--- src/rtl/usr_pkg.sv ---
// Shared mode encodings for the usr universal shift register.
package usr_pkg;

    typedef enum logic [1:0] {
        HOLD = 2'b00,
        SHL  = 2'b01,
        SHR  = 2'b10,
        LOAD = 2'b11
    } mode_t;

endpackage

--- src/rtl/usr_bit_cell.sv ---
// One storage bit of usr: 4:1 mode mux feeding a flop with async active-high reset.
module usr_bit_cell
    import usr_pkg::*;
(
    input  logic       clk,
    input  logic       rst,
    input  logic [1:0] sel,
    input  logic       shl_src,
    input  logic       shr_src,
    input  logic       load_src,
    output logic       q
);

    logic q_q;
    logic q_d;

    always_comb begin
        q_d = q_q;
        unique case (mode_t'(sel))
            HOLD: q_d = q_q;
            SHL:  q_d = shl_src;
            SHR:  q_d = shr_src;
            LOAD: q_d = load_src;
        endcase
    end

    always_ff @(posedge clk or posedge rst) begin
        if (rst) begin
            q_q <= 1'b0;
        end else begin
            q_q <= q_d;
        end
    end

    assign q = q_q;

endmodule

--- src/rtl/usr.sv ---
// Universal shift register (hold / shift left / shift right / parallel load).
// Define USR_SERIAL_OUT_EN to add the s_out_left / s_out_right cascade outputs.
module usr
    import usr_pkg::*;
#(
    parameter int unsigned WIDTH = 4
) (
    input  logic             clk,
    input  logic             rst,
    input  logic [1:0]       sel,
    input  logic [WIDTH-1:0] d_in,
    input  logic             s_in_left,
    input  logic             s_in_right,
    output logic [WIDTH-1:0] q
`ifdef USR_SERIAL_OUT_EN
    ,
    output logic             s_out_left,
    output logic             s_out_right
`endif
);

    logic [WIDTH-1:0] bits_q;
    logic [WIDTH-1:0] shl_src;
    logic [WIDTH-1:0] shr_src;

    // Each bit takes its lower neighbour on SHL and its upper neighbour on SHR;
    // the serial inputs fill the vacated end.
    assign shl_src = {bits_q[WIDTH-2:0], s_in_right};
    assign shr_src = {s_in_left, bits_q[WIDTH-1:1]};

    for (genvar i = 0; i < WIDTH; i++) begin : g_bit
        usr_bit_cell u_cell (
            .clk      (clk),
            .rst      (rst),
            .sel      (sel),
            .shl_src  (shl_src[i]),
            .shr_src  (shr_src[i]),
            .load_src (d_in[i]),
            .q        (bits_q[i])
        );
    end

    assign q = bits_q;

`ifdef USR_SERIAL_OUT_EN
    assign s_out_left  = bits_q[WIDTH-1];
    assign s_out_right = bits_q[0];
`endif

endmodule

--- config.mk ---
export PLATFORM = asap7
export DESIGN_NAME = usr
export DESIGN_NICKNAME = d
export VERILOG_FILES = /design/src/rtl/usr_pkg.sv /design/src/rtl/usr_bit_cell.sv /design/src/rtl/usr.sv
export SDC_FILE = /design/constraint.sdc
export NUM_CORES = 1
export LEC_CHECK = 0
export ABC_AREA = 1
export BUFFER_PORTS_ARGS = -buffer_cell BUFx4_ASAP7_75t_R
export CORE_AREA = 3 3 7.1 7.3
export CORNER = BC
export CTS_BUF_LIST = BUFx8_ASAP7_75t_R BUFx16f_ASAP7_75t_R
export DETAILED_ROUTE_END_ITERATION = 10
export DIE_AREA = 0 0 10.1 10.3
export GPL_TIMING_DRIVEN = 0
export PLACE_DENSITY_LB_ADDON = 0.2
export SYNTH_ARGS = -nofsm -noshare
export SYNTH_HDL_FRONTEND = slang
export SYNTH_SLANG_ARGS = --single-unit
--- constraint.sdc ---
# times in ps, capacitances in fF
create_clock -name clk -period 86 [get_ports clk]
set_input_delay 12.9 -clock clk [delete_from_list [all_inputs] [get_ports clk]]
set_output_delay 12.9 -clock clk [all_outputs]
set_load 2 [all_outputs]
==> flow_metrics.tcl, run 1 <==
set metrics [dict create \
    outcome "complete, but fails checks" \
    violations "setup timing" \
    port_buffers 11 \
    finish.cell_count_without_fillers 94 \
    fin_util_pct 49.7 \
    hold_viol 0 \
    numCtsBuffers 3 \
    placed_cells 89 \
    worstSetupPathType "flip-flop to output pin" \
    detailedRoute.firstPassIterationCount 2 \
    fin_tns_setup_ps -169 \
    antenna_cells_inserted 0 \
    num-nets-final 76 \
    drt-vias-per-instance 4.18 \
    start_util_pct 31.5 \
    category_of_the_worst_setup_path_capture_point "output pin" \
    ir_drop_mv 11.8 \
    die-width_um 10.1 \
    cp.arrival_ps 110 \
    cts-root-buf "BUFx8_ASAP7_75t_R" \
    relSlewSlack_pct 88.7 \
    cellPowerDensity_mw_per_mm2 49100 \
    design_area_um2 8.15 \
    pin_count_of_the_biggest_net_entering_global_routing 9 \
    final_layout_size_suffix_gt1_share_pct 35.9 \
    cp_data_required_time_ps 73 \
    tightestPinTransition_ps 36.0 \
    rows 15 \
    tritoncts "done" \
    largest_register_ffs 4 \
    clkSinkCount 4 \
    ys_seq_area_share_pct 29.4 \
    drtAntennaViolNets 0 \
    num_vias 393 \
    global_route.overflow_total 0 \
    post-route-worst-setup-slack_ps -37.0 \
    timing.max_cap.violations 0 \
    ys_types 12 \
    dp.final_hpwl_um 99.8 \
    final-max-slew-violation-count 0 \
    setup_viol 8 \
    synth.ff_latch_count 4 \
    post_dp_cell_area_um2 7.30 \
    chipHeight_um 10.3 \
    fin_clk_skew_ps 0.292 \
    globalplace.congestion 0.442 \
    worst_setup_path_startpoint "g_bit[3].u_cell.q" \
    netlist_instances 45 \
    finalWirelength_um 112 \
    io-pin-count 14 \
    ctsHtreeMaxLevel 1 \
    route.detailed.wl_per_inst_um 1.19 \
    drt_drc_violations_left 0 \
    worst_setup_path_start_kind "flip-flop" \
    area_growth_pct 57.9 \
    clock_input_transition_at_the_sequential_cells_of_the_worst_setup_and_hold_paths_ps 7 \
    fp.coreArea_um2 16.4 \
    post-route-period-util_pct 143 \
    critical_path.max_fanout 2 \
    clk_path_buf_depth 2 \
    die_area_um2 104 \
    syn_avg_cell_area_um2 0.115 \
    min-delay-path-class "input pin to async pin" \
    p_leak_nw 4.29 \
    grt.total_usage_pct 1.41 \
    setup_repair_after_global_routing_missed_its_margin "true" \
    worstSkewPairLatency_ps 30 \
    grt_pass1_vias 409 \
    yosysWarnings 1 \
    synth_area_um2 5.16 \
    dr.first_iter.drc_count 15 \
    reg2reg_from "g_bit[1].u_cell.q" \
    final.min_clock_period_ps 123 \
    grt_pass1_wl_um 178 \
    achievable-frequency_mhz 8130 \
]
## worst max-delay path, cell delays in order, from the launching register on
cell and delay (ps):
DFFASRHQNx1_ASAP7_75t_R 42, INVx1_ASAP7_75t_R 12, BUFx3_ASAP7_75t_R 14, BUFx6f_ASAP7_75t_R 11
## where the power goes
group | switching [mW] | total (mW) | internal, mW
combinational | 0.0618 | 0.132 | 0.0699
clock | 0.0315 | 0.188 | 0.157
sequential | 0.00606 | 0.0805 | 0.0745
total | 0.0993 | 0.400 | 0.301
## synth_stat cells
cell type	count	area (um^2)
AND3x1_ASAP7_75t_R	4	0.350
AOI21x1_ASAP7_75t_R	9	1.05
BUFx2_ASAP7_75t_R	4	0.292
BUFx6f_ASAP7_75t_R	2	0.292
DFFASRHQNx1_ASAP7_75t_R	4	1.52
INVx1_ASAP7_75t_R	8	0.350
INVx2_ASAP7_75t_R	1	0.0583
NAND2x1_ASAP7_75t_R	5	0.437
NOR2x1_ASAP7_75t_R	5	0.437
NOR3x1_ASAP7_75t_R	1	0.160
TIEHIx1_ASAP7_75t_R	1	0.0437
XNOR2x1_ASAP7_75t_R	1	0.175
## cell families (layout without fill, tap and decap cells)
kind of cell | after synthesis | after routing | synth area share (%)
compound gates | 9 | 9 | 20.3
flops | 4 | 4 | 29.4
buf+inv | 15 | 31 | 19.2
xor+xnor | 1 | 1 | 3.39
other cells | 1 | 4 | 0.847
simple gates | 15 | 15 | 26.8
## final timing paths
kind / slack (ps) / cells after the start / endpoint
worst max-delay path: -37 / 3 / q[3]
worst min-delay path: 3 / 3 / g_bit[0].u_cell.q
worst max register to register: -16 / 4 / g_bit[0].u_cell.q
worst min register to register: 54 / 2 / g_bit[3].u_cell.q
max in group asynchronous: 75 / 3 / g_bit[2].u_cell.q
min in group clk: 4 / 3 / g_bit[3].u_cell.q
## metal layers
metal	vias to the layer above	global-route usage (%)	share of wire [%]	routed length (um)
M1	165	-	-	-
M2	203	2.68	38	42
M3	14	1.70	33	37
M4	11	1.02	14	16
M5	0	1.82	14	16
M6	0	0	0	0
M7	-	0	0	0
## area by class of cell
type	count	area, um^2
inverter	9	0.408
buffer	3	0.379
clock buffer	3	0.525
sequential	4	1.52
multi-input combinational	25	2.61
timing repair buffer	16	1.66
fill	108	8.25
tap	30	0.875
tie	4	0.175
## layout by cell type, fill, tap and decap left out, types with 2 or more instances in the layout
cell type,netlist,final
BUFx4f_ASAP7_75t_R,0,2
DFFASRHQNx1_ASAP7_75t_R,4,4
AOI21x1_ASAP7_75t_R,9,9
BUFx4_ASAP7_75t_R,0,7
BUFx6f_ASAP7_75t_R,2,4
NOR2x1_ASAP7_75t_R,5,5
INVx1_ASAP7_75t_R,8,8
TIEHIx1_ASAP7_75t_R,1,4
NAND2x1_ASAP7_75t_R,5,5
BUFx3_ASAP7_75t_R,0,5
BUFx8_ASAP7_75t_R,0,3
AND3x1_ASAP7_75t_R,4,4
## what timing repair did
item,4_1_cts,5_1_grt
hold buffers,1,0
setup endpoints to repair,8,8
endpoints found under the hold margin,4,0
setup buffers,4,0
pin swaps,1,0
resized for setup,7,0
## per-stage QoR
stage / hold WS [ps] / total power [mW] / setup WS [ps]
after floorplan: 8.16 / 0.163 / -8.33
after global routing: 3.42 / 0.413 / -40.2
final: 2.90 / 0.400 / -37.0
after CTS: 3.14 / 0.407 / -37.6
after global placement: 27.9 / 0.200 / -19.2
after detailed placement: 27.9 / 0.200 / -19.1
No activity file was read; power rests on OpenSTA's default activity.
==> run 2, diff against run 1 <==
--- a/config.mk
+++ b/config.mk
@@ -15,4 +15,5 @@
 export GPL_TIMING_DRIVEN = 0
 export PLACE_DENSITY_LB_ADDON = 0.2
+export SLEW_MARGIN = 10
 export SYNTH_ARGS = -nofsm -noshare
 export SYNTH_HDL_FRONTEND = slang
==> constraint.sdc (replaced) <==
# times in ps, capacitances in fF
create_clock -name clk -period 86 [get_ports clk]
set_input_delay 8.6 -clock clk [delete_from_list [all_inputs] [get_ports clk]]
set_output_delay 8.6 -clock clk [all_outputs]
set_load 2 [all_outputs]
==> run 2 against run 1 <==
Against the previous run:
- the run still ends with setup timing unresolved
- clock skew is essentially flat
- design area grew 5.4%
- routed wire length increased by 7.1%
- die area stayed put
- combinational power increased by 5%
- flip-flop and latch count unchanged
- clock power about the same
- critical path depth stayed put
- count of clock-buffer cells in the layout unchanged
- power is 2.0% higher
- critical endpoint unchanged
- largest cell class unchanged
==> flow_metrics.tcl, run 2 (same netlist as run 1, synthesis figures left out) <==
set metrics [dict create \
    outcome "complete, but fails checks" \
    violations "setup timing" \
    final_common_cell "AOI21x1_ASAP7_75t_R" \
    category_of_the_worst_setup_path_capture_point "output pin" \
    timing.max_cap.violations 0 \
    port_buffers 11 \
    clock_input_transition_at_the_sequential_cells_of_the_worst_setup_and_hold_paths_ps 7 \
    grt.total_usage_pct 1.57 \
    finish.cell_count_without_fillers 100 \
    final_layout_size_suffix_gt1_share_pct 41.4 \
    worstPathBufferInverterCount 3 \
    dp.final_hpwl_um 100 \
    die-width_um 10.1 \
    num-nets-final 82 \
    n_fill_cell 99 \
    rows 15 \
    min-delay-path-class "input pin to flip-flop" \
    worstSkewPairLatency_ps 31 \
    num_vias 405 \
    most-common-layout-cells "9 x AOI21x1_ASAP7_75t_R, 8 x INVx1_ASAP7_75t_R, 7 x BUFx2_ASAP7_75t_R, 7 x BUFx4_ASAP7_75t_R" \
    drt-vias-per-instance 4.05 \
    cts-root-buf "BUFx8_ASAP7_75t_R" \
    ctsHtreeMaxLevel 1 \
    final-max-slew-violation-count 0 \
    achievable-frequency_mhz 8340 \
    drt_drc_violations_left 0 \
    fin_util_pct 52.4 \
    worst_setup_path_start_kind "flip-flop" \
    post-route-worst-setup-slack_ps -33.9 \
    fin_clk_skew_ps 0.329 \
    drtAntennaViolNets 0 \
    ir_drop_mv 10.6 \
    worst_setup_path_startpoint "g_bit[3].u_cell.q" \
    placed_cells 89 \
    final.min_clock_period_ps 120 \
    cp_data_required_time_ps 77 \
    dr.first_iter.drc_count 11 \
    hold_start "sel[1]" \
    grt_pass1_wl_um 192 \
    pin_count_of_the_biggest_net_entering_global_routing 9 \
    clk_path_buf_depth 2 \
    start_util_pct 31.5 \
    cpMaxStageDelayCell "DFFASRHQNx1_ASAP7_75t_R" \
    whs_ps 1.06 \
    grt_pass1_vias 454 \
    fp.coreArea_um2 16.4 \
    largest_register_ffs 4 \
    setup_repair_after_global_routing_missed_its_margin "true" \
    area_growth_pct 66.4 \
    p_leak_nw 4.55 \
    place_worst_setup_slack_ps -15.1 \
    detailedRoute.firstPassIterationCount 2 \
    sequence_of_cells_on_the_critical_path "INVx1 > BUFx3 > BUFx6f" \
    globalplace.congestion 0.443 \
    cellPowerDensity_mw_per_mm2 47600 \
    die_area_um2 104 \
    numCtsBuffers 3 \
    slowest_delay_ps 42 \
    finalWirelength_um 120 \
    setup_viol 8 \
    cpLargestDelayFamily "flip-flops" \
    cp.arrival_ps 111 \
    hold_viol 0 \
    post-route-period-util_pct 139 \
    reg2reg_from "g_bit[1].u_cell.q" \
    critical_path.max_fanout 2 \
    route.detailed.wl_per_inst_um 1.20 \
    io-pin-count 14 \
    worstSetupPathType "flip-flop to output pin" \
    clkSinkCount 4 \
    tightestPinTransition_ps 35.3 \
    global_route.overflow_total 0 \
    design_power_total_uw 408 \
    tritoncts "done" \
    chipHeight_um 10.3 \
    antenna_cells_inserted 0 \
    relSlewSlack_pct 89.0 \
]
-- run 2: cell types whose count changed in the layout (fill, tap and decap cells not counted), sizes merged --
| cell | previous run | this run |
|---|---|---|
| BUF | 22 | 28 |
-- run 2: final cells by class --
type	instances	area (um^2)	share of cell area (%)
plain buffers	3	0.379	4.41
clock buffers	3	0.525	6.11
inverters	9	0.408	4.75
multi-input cells	25	2.61	30.4
flip-flops and latches	4	1.52	17.7
well taps	30	0.875	10.2
tie cells	4	0.175	2.04
repair buffers	22	2.10	24.4
-- run 2: power breakdown --
| part | leakage (nW) | switching [mW] | internal (mW) |
|---|---|---|---|
| Sequential | 0.485 | 0.00607 | 0.0745 |
| Clock | 0.457 | 0.0332 | 0.157 |
| Combinational | 3.61 | 0.0636 | 0.0744 |
| Total | 4.55 | 0.103 | 0.305 |
-- run 2: final timing paths --
check	end	slack, ps	depth (start not counted)
min in group asynchronous	g_bit[3].u_cell.q	10	4
min reg2reg	g_bit[3].u_cell.q	56	2
max	q[3]	-34	3
min	g_bit[2].u_cell.q	1	4
max reg2reg	g_bit[2].u_cell.q	-17	4
max in group asynchronous	g_bit[0].u_cell.q	67	4
-- run 2: tightest hold or removal path, cell delays in order --
cell and delay, ps:
BUFx6f_ASAP7_75t_R 12, AOI21x1_ASAP7_75t_R 7, AOI21x1_ASAP7_75t_R 7, AOI21x1_ASAP7_75t_R 7
-- run 2: timing repair --
action	in CTS	in global routing
hold buffers	7	0
setup buffers	4	0
pin swaps	1	0
gates resized for setup	8	0
setup endpoints to repair	8	8
endpoints found under the hold margin	8	0
gates cloned	0	0
-- run 2: through the flow --
step                cell area (um^2)  TNS [ps]
floorplan                       5.29     -29.8
global placement                7.29     -95.4
detailed placement              7.29     -94.8
CTS                             8.68      -162
global route                    8.59      -174
finish                          8.59      -152
-- run 2: layer usage --
layer / track usage, % / wire length (um) / up-vias / part of all wire, %
M6: 0 / 0 / 0 / 0
M2: 2.42 / 39 / 196 / 33
M7: 0 / 0 / - / 0
M4: 1.06 / 18 / 13 / 15
M5: 2.55 / 23 / 0 / 19
M3: 2.04 / 39 / 19 / 33
M1: - / - / 177 / -
==> run 3, diff against run 2 <==
- ABC_AREA: 1 -> default
- clock period: 86 -> 120 ps (I/O delays scaled with it)
==> run 3 against run 2 <==
Against the previous run:
- the run now ends clean
- area after synthesis shrank 18%
- worst hold slack gained 1.4 ps
- highest routed layer unchanged
- sequential share of layout area grew 3.2 points
- via count shrank 13%
- utilization shrank 8.0 points
==> flow_metrics.tcl, run 3 <==
set metrics [dict create \
    fin_clk_skew_ps 0.378 \
    worstSetupPathType "flip-flop to output pin" \
    final_layout_size_suffix_gt1_share_pct 51.7 \
    clock_input_transition_at_the_sequential_cells_of_the_worst_setup_and_hold_paths_ps 7 \
    cts-root-buf "BUFx8_ASAP7_75t_R" \
    post-route-period-util_pct 97.1 \
    worst_setup_path_start_kind "flip-flop" \
    syn_avg_cell_area_um2 0.114 \
    min-delay-path-class "input pin to async pin" \
    post_dp_cell_area_um2 6.55 \
    drtAntennaViolNets 0 \
    postSynth.topFlopCell "DFFASRHQNx1_ASAP7_75t_R" \
    ys_top_cells_by_count "9 x INVx1_ASAP7_75t_R, 4 x AOI21x1_ASAP7_75t_R, 4 x BUFx2_ASAP7_75t_R, 4 x DFFASRHQNx1_ASAP7_75t_R, 4 x OA211x2_ASAP7_75t_R" \
    most-common-layout-cells "12 x BUFx4_ASAP7_75t_R, 9 x INVx1_ASAP7_75t_R" \
    ir_drop_mv 8.20 \
    worstReg2RegEnd "g_bit[1].u_cell.q" \
    critical_path.max_fanout 2 \
    cp_data_required_time_ps 108 \
    hold_viol 0 \
    ys_seq_area_share_pct 36.0 \
    finish.cell_count_without_fillers 88 \
    async_reset_ff_share_pct 100 \
    synth_area_um2 4.21 \
    finalWirelength_um 105 \
    design_area_um2 7.28 \
    area_growth_pct 72.6 \
    sequence_of_cells_on_the_critical_path "INVx1 > BUFx2 > BUFx4f" \
    num-nets-final 70 \
    clkSinkCount 4 \
    dr.first_iter.drc_count 9 \
    share_comb_of_total_power_pct 27.2 \
    p_seq_share_pct 20.5 \
    globalplace.congestion 0.454 \
    fin_util_pct 44.4 \
    placed_cells 83 \
    reg2reg_setup_slack_ps 9 \
    drt_drc_violations_left 0 \
    slowest_delay_ps 40 \
    netlist.area_leader.share_pct 36.0 \
    ranking_of_synthesized_cells_by_area "DFFASRHQNx1_ASAP7_75t_R 36%, AOI21x1_ASAP7_75t_R 11%, OA211x2_ASAP7_75t_R 11%" \
    worst_setup_path_startpoint "g_bit[3].u_cell.q" \
    netlist_instances 37 \
    final.min_clock_period_ps 116 \
    tightestPinTransition_ps 25.7 \
    final_common_cell "BUFx4_ASAP7_75t_R" \
    cellPowerDensity_mw_per_mm2 35800 \
    start_util_pct 25.7 \
    fin_tns_setup_ps 0 \
    synth_most_common_cell "INVx1_ASAP7_75t_R" \
    reg2regPathDepth 4 \
    category_of_the_worst_setup_path_capture_point "output pin" \
    p_leak_nw 3.74 \
    int_pwr_uw 205 \
    port_buffers 13 \
    io-pin-count 14 \
    cpMaxStageDelayCell "DFFASRHQNx1_ASAP7_75t_R" \
    cp.arrival_ps 104 \
    route.detailed.wl_per_inst_um 1.19 \
    detail_route.wirelength.m2_um 33 \
    m3RoutedLength_um 37 \
    grt_pass1_vias 363 \
    power_frac_clock_pct 52.2 \
    total_switching_power_uw 56.0 \
    highest-signal-layer "M5" \
    global_route.overflow_total 0 \
    yosysWarnings 1 \
    die_area_um2 104 \
    largest_register_ffs 4 \
    pin_count_of_the_biggest_net_entering_global_routing 11 \
    fp.coreArea_um2 16.4 \
    num_vias 352 \
    reg2reg_from "g_bit[2].u_cell.q" \
    worstSkewPairLatency_ps 30 \
    ctsHtreeMaxLevel 1 \
    grt_pass1_wl_um 168 \
    final-max-slew-violation-count 0 \
    chipHeight_um 10.3 \
    grt.total_usage_pct 1.38 \
    cpLargestDelayFamily "flip-flops" \
    dp.final_hpwl_um 92.4 \
    antenna_cells_inserted 0 \
    detailedRoute.firstPassIterationCount 3 \
    relSlewSlack_pct 92.0 \
    timing.max_cap.violations 0 \
    yosys.area.top_type "DFFASRHQNx1_ASAP7_75t_R" \
    clk_path_buf_depth 2 \
    setup_viol 0 \
    setup_repair_after_global_routing_missed_its_margin "false" \
    worstPathBufferInverterCount 3 \
    rows 15 \
    die-width_um 10.1 \
    tritoncts "done" \
    synth.ff_latch_count 4 \
    m4_length_um 22 \
    numCtsBuffers 3 \
    outcome "finished clean" \
    switching_power_share_of_the_total_pct 21.5 \
    achievable-frequency_mhz 8590 \
    drt-vias-per-instance 4.00 \
    ys_types 14 \
]
## run 3: cell count changes after synthesis, sizes merged, moves of 2 or more
cell / previous run / this run
AND3: 4 / 0
NOR2: 5 / 3
AOI21: 9 / 4
OA211: 0 / 4
NAND2: 5 / 2
## run 3: per-layer routing
layer / track usage (%) / up-vias
M4: 1.85 / 10
M5: 1.06 / 0
M1: - / 149
M7: 0 / -
M2: 2.25 / 173
M3: 1.93 / 20
M6: 0 / 0
## run 3: cell type report
type                            count  area, um^2
Sequential cell                     4        1.52
Tap cell                           30       0.875
Tie cell                            4       0.175
Buffer                              2       0.219
Fill cell                         102        9.13
Multi-Input combinational cell     18        1.82
Timing Repair Buffer               18        1.75
Clock buffer                        3       0.525
Inverter                            9       0.394
## run 3: metrics by stage
| stage | setup slack [ps] | hold slack [ps] | power [mW] |
|---|---|---|---|
| final | 3.52 | 2.46 | 0.261 |
| after CTS | 2.84 | 2.35 | 0.263 |
| after global placement | 12.5 | 26.8 | 0.122 |
| after detailed placement | 12.1 | 27.0 | 0.122 |
| after floorplan | 13.9 | 7.19 | 0.0956 |
| after global routing | 0.359 | 2.90 | 0.270 |
## run 3: how the worst max path moves through the flow
stage | to | slack (ps) | depth (start not counted)
after floorplan | g_bit[2].u_cell.q | 14 | 3
after global placement | g_bit[2].u_cell.q | 12 | 3
after detailed placement | g_bit[2].u_cell.q | 12 | 3
after CTS | q[3] | 3 | 3
after global routing | q[1] | 0.4 | 2
final | q[3] | 4 | 3
## run 3: power by group through the flow
stage / logic [mW] / registers [mW] / clock network (mW)
global route: 0.0750 / 0.0540 / 0.141
finish: 0.0710 / 0.0535 / 0.136
floorplan: 0.0411 / 0.0545 / 0
global placement: 0.0671 / 0.0550 / 0
detailed placement: 0.0670 / 0.0550 / 0
CTS: 0.0722 / 0.0535 / 0.137
## run 3: timing repair
action                                 CTS  global route
hold buffers                             2             0
resized for setup                        1             0
setup endpoints to repair                4             0
setup buffers                            3             0
endpoints found under the hold margin    5             0
## run 3: tightest hold or removal path: stages
cell and delay [ps]:
BUFx2_ASAP7_75t_R 10, BUFx4_ASAP7_75t_R 17, INVx1_ASAP7_75t_R 13
## run 3: logic make-up (layout without fill, tap and decap cells)
logic type / count (synthesis) / in the layout / share of synthesized area (%)
other cells: 1 / 4 / 1.04
flops: 4 / 4 / 36.0
buf+inv: 14 / 32 / 19.7
simple gates: 8 / 8 / 16.6
compound gates: 10 / 10 / 26.6
